$ cat src/rtl/uart_rx_ctrl_pkg.sv
// -----------------------------------------------------------------------------
// uart_rx_ctrl_pkg
// Shared definitions for the UART receive controller.
//   rx_state_e       : controller FSM encoding (OFF/ARMED/FRAME/BREAK)
//   DEF_CLK_HZ       : nominal system clock
//   DEF_BIT_RATE     : nominal line rate
//   DEF_IDLE_CYCLES  : default end-of-frame timeout, about 10 bit times
//   DEF_CNT_W        : default idle counter width (holds DEF_IDLE_CYCLES)
// -----------------------------------------------------------------------------
package uart_rx_ctrl_pkg;

   typedef enum logic [1:0] {
      ST_OFF   = 2'b00,
      ST_ARMED = 2'b01,
      ST_FRAME = 2'b10,
      ST_BREAK = 2'b11
   } rx_state_e;

   localparam int unsigned DEF_CLK_HZ   = 100_000_000;
   localparam int unsigned DEF_BIT_RATE = 9600;

   // 10 bit times at the nominal rate, rounded up slightly past
   // DEF_CLK_HZ / DEF_BIT_RATE * 10 to leave margin for baud error.
   localparam int DEF_IDLE_CYCLES = 104170;
   localparam int DEF_CNT_W       = 20;

endpackage : uart_rx_ctrl_pkg

$ cat src/rtl/uart_rx_fifo.sv
// -----------------------------------------------------------------------------
// uart_rx_fifo
// Small synchronous FIFO holding received bytes. The head entry is presented
// straight from the storage registers, so a pushed byte is visible the cycle
// after the push edge.
// Ports:
//   clk, resetn          : clock, asynchronous active-low reset
//   push_i, data_i       : write request and data (ignored when full unless
//                          a pop happens in the same cycle)
//   pop_i                : read request (ignored when empty)
//   data_o               : head entry
//   full_o, empty_o      : status
//   level_o              : occupancy, 0..DEPTH
// -----------------------------------------------------------------------------
module uart_rx_fifo #(
   parameter int DEPTH = 4,
   parameter int WIDTH = 8
) (
   input  logic                     clk,
   input  logic                     resetn,
   input  logic                     push_i,
   input  logic [WIDTH-1:0]         data_i,
   input  logic                     pop_i,
   output logic [WIDTH-1:0]         data_o,
   output logic                     full_o,
   output logic                     empty_o,
   output logic [$clog2(DEPTH):0]   level_o
);

   localparam int AW = $clog2(DEPTH);

   // Pointers carry one extra wrap bit so full and empty are distinguishable.
   logic [AW:0]       wr_ptr_q;
   logic [AW:0]       rd_ptr_q;
   logic [WIDTH-1:0]  mem_q [DEPTH];
   logic              do_push;
   logic              do_pop;

   assign empty_o = (wr_ptr_q == rd_ptr_q);
   assign full_o  = (wr_ptr_q[AW] != rd_ptr_q[AW]) &&
                    (wr_ptr_q[AW-1:0] == rd_ptr_q[AW-1:0]);
   assign level_o = wr_ptr_q - rd_ptr_q;
   assign data_o  = mem_q[rd_ptr_q[AW-1:0]];

   assign do_pop  = pop_i && !empty_o;
   // A pop frees the slot on the same edge, so a full FIFO can still accept.
   assign do_push = push_i && (!full_o || do_pop);

   always_ff @(posedge clk or negedge resetn) begin
      if (!resetn) begin
         wr_ptr_q <= '0;
         rd_ptr_q <= '0;
         for (int i = 0; i < DEPTH; i++) begin
            mem_q[i] <= '0;
         end
      end else begin
         if (do_push) begin
            mem_q[wr_ptr_q[AW-1:0]] <= data_i;
            wr_ptr_q                <= wr_ptr_q + 1'b1;
         end
         if (do_pop) begin
            rd_ptr_q <= rd_ptr_q + 1'b1;
         end
      end
   end

endmodule : uart_rx_fifo

$ cat src/rtl/uart_rx_ctrl.sv
// -----------------------------------------------------------------------------
// uart_rx_ctrl
// Sequences a UART receiver: gates its enable, captures each byte once on the
// falling edge of the receiver's valid window, buffers bytes in a FIFO with a
// valid/ready head, and flags break, overflow and end-of-frame (idle timeout).
// Ports:
//   clk, resetn            : clock, asynchronous active-low reset
//   cfg_en                 : software receive enable
//   recv_en                : enable to the receiver
//   recv_valid/break/data  : receiver byte window, break flag, data
//   rx_valid/ready/data    : FIFO head handshake
//   rx_break               : one-cycle pulse on entering the break state
//   rx_eof                 : one-cycle pulse on idle timeout after a frame
//   rx_overflow, ovf_clr   : sticky drop flag and its clear (set wins)
//   rx_level               : FIFO occupancy
// Optional build macro UART_RX_CTRL_STATS_EN adds rx_byte_count (wrapping
// count of stored bytes) and rx_drop_count (saturating count of drops), both
// cleared by ovf_clr.
// -----------------------------------------------------------------------------
module uart_rx_ctrl
   import uart_rx_ctrl_pkg::*;
#(
   parameter int FIFO_DEPTH  = 4,
   parameter int IDLE_CYCLES = DEF_IDLE_CYCLES,
   parameter int CNT_W       = DEF_CNT_W
) (
   input  logic                           clk,
   input  logic                           resetn,
   input  logic                           cfg_en,
   output logic                           recv_en,
   input  logic                           recv_valid,
   input  logic                           recv_break,
   input  logic [7:0]                     recv_data,
   output logic                           rx_valid,
   input  logic                           rx_ready,
   output logic [7:0]                     rx_data,
   output logic                           rx_break,
   output logic                           rx_eof,
   output logic                           rx_overflow,
   input  logic                           ovf_clr,
   output logic [$clog2(FIFO_DEPTH):0]    rx_level
`ifdef UART_RX_CTRL_STATS_EN
   ,
   output logic [15:0]                    rx_byte_count,
   output logic [7:0]                     rx_drop_count
`endif
);

   rx_state_e         state_q, state_d;
   logic [CNT_W-1:0]  idle_cnt_q, idle_cnt_d;
   logic              recv_valid_q;
   logic              break_q;
   logic              rx_break_q;
   logic              rx_eof_q;
   logic              rx_overflow_q;

   logic              cap;
   logic              idle_done;
   logic              push;
   logic              enter_break;
   logic              eof_hit;
   logic              drop;
   logic              fifo_full;
   logic              fifo_empty;

   // The receiver holds valid for a whole stop bit; its falling edge marks the
   // one point where the byte is known stable, so capture exactly there.
   assign cap       = recv_valid_q && !recv_valid;
   assign idle_done = (idle_cnt_q == CNT_W'(IDLE_CYCLES - 1));

   always_comb begin
      state_d     = state_q;
      idle_cnt_d  = idle_cnt_q;
      push        = 1'b0;
      enter_break = 1'b0;
      eof_hit     = 1'b0;
      case (state_q)
         ST_OFF: begin
            idle_cnt_d = '0;
            if (cfg_en) begin
               state_d = ST_ARMED;
            end
         end
         ST_ARMED: begin
            idle_cnt_d = '0;
            if (cap) begin
               if (break_q) begin
                  state_d     = ST_BREAK;
                  enter_break = 1'b1;
               end else begin
                  state_d = ST_FRAME;
                  push    = 1'b1;
               end
            end
         end
         ST_FRAME: begin
            if (cap) begin
               idle_cnt_d = '0;
               if (break_q) begin
                  state_d     = ST_BREAK;
                  enter_break = 1'b1;
               end else begin
                  push = 1'b1;
               end
            end else if (idle_done) begin
               idle_cnt_d = '0;
               eof_hit    = 1'b1;
               state_d    = ST_ARMED;
            end else begin
               idle_cnt_d = idle_cnt_q + CNT_W'(1);
            end
         end
         ST_BREAK: begin
            // Line noise after a break is discarded but keeps the quiet
            // period from expiring.
            if (cap) begin
               idle_cnt_d = '0;
            end else if (idle_done) begin
               idle_cnt_d = '0;
               state_d    = ST_ARMED;
            end else begin
               idle_cnt_d = idle_cnt_q + CNT_W'(1);
            end
         end
         default: begin
            state_d    = ST_OFF;
            idle_cnt_d = '0;
         end
      endcase
      // Disabling wins over every transition, but a byte captured in this
      // same cycle has already been pushed above.
      if (!cfg_en) begin
         state_d = ST_OFF;
      end
   end

   // A full FIFO cannot pop unless the consumer is ready, so the drop test
   // only needs rx_ready.
   assign drop = push && fifo_full && !rx_ready;

   always_ff @(posedge clk or negedge resetn) begin
      if (!resetn) begin
         state_q       <= ST_OFF;
         idle_cnt_q    <= '0;
         recv_valid_q  <= 1'b0;
         break_q       <= 1'b0;
         rx_break_q    <= 1'b0;
         rx_eof_q      <= 1'b0;
         rx_overflow_q <= 1'b0;
      end else begin
         state_q      <= state_d;
         idle_cnt_q   <= idle_cnt_d;
         recv_valid_q <= recv_valid;
         break_q      <= recv_break;
         rx_break_q   <= enter_break;
         rx_eof_q     <= eof_hit;
         if (drop) begin
            rx_overflow_q <= 1'b1;
         end else if (ovf_clr) begin
            rx_overflow_q <= 1'b0;
         end
      end
   end

   uart_rx_fifo #(
      .DEPTH (FIFO_DEPTH),
      .WIDTH (8)
   ) u_fifo (
      .clk     (clk),
      .resetn  (resetn),
      .push_i  (push),
      .data_i  (recv_data),
      .pop_i   (rx_ready),
      .data_o  (rx_data),
      .full_o  (fifo_full),
      .empty_o (fifo_empty),
      .level_o (rx_level)
   );

   assign recv_en     = (state_q != ST_OFF);
   assign rx_valid    = !fifo_empty;
   assign rx_break    = rx_break_q;
   assign rx_eof      = rx_eof_q;
   assign rx_overflow = rx_overflow_q;

`ifdef UART_RX_CTRL_STATS_EN
   logic [15:0] byte_cnt_q;
   logic [7:0]  drop_cnt_q;
   logic        push_ok;

   assign push_ok = push && !drop;

   always_ff @(posedge clk or negedge resetn) begin
      if (!resetn) begin
         byte_cnt_q <= '0;
         drop_cnt_q <= '0;
      end else begin
         // A clear and a same-cycle event leave the count at that one event.
         byte_cnt_q <= (ovf_clr ? 16'd0 : byte_cnt_q) + {15'd0, push_ok};
         if (ovf_clr) begin
            drop_cnt_q <= {7'd0, drop};
         end else if (drop && (drop_cnt_q != 8'hFF)) begin
            drop_cnt_q <= drop_cnt_q + 8'd1;
         end
      end
   end

   assign rx_byte_count = byte_cnt_q;
   assign rx_drop_count = drop_cnt_q;
`endif

endmodule : uart_rx_ctrl

$ cat config.mk
export PLATFORM = ihp-sg13g2
export DESIGN_NAME = uart_rx_ctrl
export DESIGN_NICKNAME = d
export VERILOG_FILES = /design/src/rtl/uart_rx_ctrl_pkg.sv /design/src/rtl/uart_rx_fifo.sv /design/src/rtl/uart_rx_ctrl.sv
export SDC_FILE = /design/constraint.sdc
export NUM_CORES = 1
export LEC_CHECK = 0
export BUFFER_PORTS_ARGS = -buffer_cell sg13g2_buf_2
export CAP_MARGIN = 0
export CORE_UTILIZATION = 63
export CTS_CLUSTER_DIAMETER = 30
export DETAILED_ROUTE_END_ITERATION = 12
export PLACE_DENSITY = 0.88
export SLEW_MARGIN = 30
export SYNTH_ARGS = -nofsm -noshare
export SYNTH_HDL_FRONTEND = slang
export SYNTH_SLANG_ARGS = --single-unit
$ cat constraint.sdc
create_clock -name clk -period 3.2 [get_ports clk]
set_input_delay 0 -clock clk [delete_from_list [all_inputs] [get_ports clk]]
set_output_delay 0 -clock clk [all_outputs]
set_load 0.05 [all_outputs]
==> reports/metrics.cfg <==
[logic_synthesis]
syn_avg_cell_area_um2 = 21.7
synthCells = 261
synth.distinct_cells = 30
syn_nets = 276
synth-seq-area-share_pct = 56.2
synth_area_leader_cell = dfrbpq_1
syn_area_mm2 = 0.00567
ys_ff_latch = 65
ys_warn_count = 1
synth_top_area_share_pct = 56.2
synth_area_leaders = dfrbpq_1 (56%), mux2_1 (11%), mux4_1 (5.4%)

[pwr]
p_switching_uw = 788
powerDensity_mw_per_mm2 = 440
vdd_drop_max_uv = 7040
p_comb_share_pct = 27.1
swShare_pct = 27.0
leakage_uw = 0.173
internal-power_uw = 2130
seqPwrFrac_pct = 51.2
clock_power_share_pct = 21.6

[floorplanning]
die_w_um = 130
row_count = 24
tap_cells = 0
initial_core_util_pct = 66.1
core_mm2 = 0.00858
fp.dieH_um = 130
ios = 31
die_area_mm2 = 0.0169

[sta]
setup_viol = 0
whs_ns = 0.139
tightest_slew_ns = 0.722
drv_fanout = 1
rsz0062_at_grt = no
slew_headroom_pct = 71.2
max_freq_mhz = 584
timing.final.hold_violations = 0
fin_skew_ns = 0.00410
finalCritPeriodShare_pct = 53.5
finalSetupTns_ns = 0
period_needed_ns = 1.71
drv_slew = 0

[clocking]
cts-root-buf = buf_4
clk_pin_slew_ns = 0.03
cts_tree = built
cts_setup_buffers = 0
numClockSinks = 65
clock_latency_ns = 0.33
cts-htree-levels = 4
cts_buffer_depth = 2
cts_buffers = 17

[global_route]
gr-total-overflow = 0
grt_max_degree = 17
grt_use_total_pct = 8.27
antenna_found_initial = 0
grt_pass1_wl_um = 15500
grt_pass1_vias = 2351

[layout]
final_cell_mix = dfrbpq_1 (65), mux2_1 (33), buf_2 (30), inv_1 (27), xnor2_1 (19)
layout.cells.most_common = dfrbpq_1
drive_above_1_share_pct = 15.0
final_util_pct = 77.2
syn_to_final_growth_pct = 16.9
final_nets = 342
diodes = 0

[status]
status = finished with violations
violations = fanout limit

[worst_setup_path]
cp.required_ns = 3.41
worst_setup_path_start_kind = flip-flop
crit_type = flip-flop to flip-flop
worstPathMaxFanout = 8
end_kind = flip-flop
cp.arrival_ns = 1.92
ff2ff_setup_slack_ns = 1.49

[placed_design]
hpwlAfterDp_um = 6260
place_congestion = 0.462
io_buffers = 30

[routing]
drc = 0
via_per_inst = 6.54
dr_wl_metal4_um = 296
dr_wl_metal3_um = 3890
drtIter0Drc = 262
wl_per_cell_um = 28.1
drt-metal2-wl_um = 5370
ant_nets = 0
vias = 2225
drt_wl_total_um = 9560
drt_first_pass_iters = 4

[worst_hold_path]
hold_path_class = primary input to flip-flop

[run]
drv_cap = 0

## worst max-delay path, stage by stage, from the launching register on
cell and delay [ns]:
dfrbpq_1 0.26, xor2_1 0.19, or4_1 0.23, nand4_1 0.63, mux2_1 0.27
## metrics by stage
step           setup slack, ns  cell area (um2)  total power, uW  instances
5_1_grt                   1.38             6620             3020        340
4_1_cts                   1.52             6620             2910        340
2_1_floorplan             1.76             5670             2060        261
3_3_place_gp              1.63             5920             2240        294
3_5_place_dp              1.55             5920             2260        294
6_report                  1.49             6620             2920        340
## path summary, 6_finish.rpt
path	end	from	depth (start not counted)
setup / recovery	u_fifo.mem_q[28]	u_fifo.wr_ptr_q[0]	4
min in group asynchronous	idle_cnt_q[12]	resetn	2
max in group asynchronous	u_fifo.mem_q[14]	resetn	5
hold / removal	break_q	recv_break	2
hold reg to reg	rx_break	break_q	2
setup reg to reg	u_fifo.mem_q[28]	u_fifo.wr_ptr_q[0]	4
## power groups by stage
stage               Clock, uW  Sequential (uW)  Combinational (uW)
CTS                       634             1490                 786
floorplan                   0             1450                 609
finish                    631             1490                 791
global route              675             1510                 836
detailed placement          0             1490                 769
global placement            0             1490                 751
## kinds of logic (layout without fill, tap and decap cells)
logic type / after synthesis / in the layout / synth area share (%)
compound gates: 17 / 17 / 2.85
simple gates: 89 / 89 / 15.2
mux: 41 / 41 / 15.9
flops: 65 / 65 / 56.2
xor+xnor: 25 / 25 / 6.40
buf+inv: 24 / 103 / 3.39
## routing by layer
metal,part of all wire [%],track usage [%]
Metal2,56,22.4
Metal5,0,0
Metal4,3.1,0.220
Metal3,41,11.8
## cells in the mapped netlist, drive strengths merged
| library cell | n |
|---|---|
| nor2 | 17 |
| inv | 12 |
| or4 | 4 |
| buf | 12 |
| xnor2 | 19 |
| nor3 | 8 |
| nor2b | 2 |
| dfrbpq | 65 |
| o21ai | 7 |
| xor2 | 6 |
| nand2b | 6 |
| nand3b | 3 |
| mux4 | 8 |
| mux2 | 33 |
| and2 | 3 |
| nor4 | 6 |
| and4 | 1 |
| nand2 | 11 |
| nand4 | 13 |
| or2 | 4 |
| a21o | 2 |
| and3 | 2 |
| a21oi | 8 |
| nand3 | 7 |
| or3 | 2 |
## area by class of cell
cell class / count / area [um2]
clock inverters: 15 / 81.6
repair buffers: 59 / 610
clock buffers: 17 / 392
multi-input cells: 172 / 2290
flip-flops and latches: 65 / 3180
inverters: 12 / 65.3
fillers: 317 / 1960
## what timing repair did
action,in CTS,in global routing
endpoints found under the setup margin,0,0
endpoints found under the hold margin,43,0
hold buffers,14,0
resized for setup,0,0
## flip-flops by register name, summed over array words and instances, names as in the netlist
signal	count
u_fifo.mem_q	32
idle_cnt_q	20
u_fifo.rd_ptr_q	3
u_fifo.wr_ptr_q	3
state_q	2
break_q	1
recv_valid_q	1
rx_break	1
rx_eof	1
rx_overflow	1
Note: power is estimated with default switching activity, not from simulation.
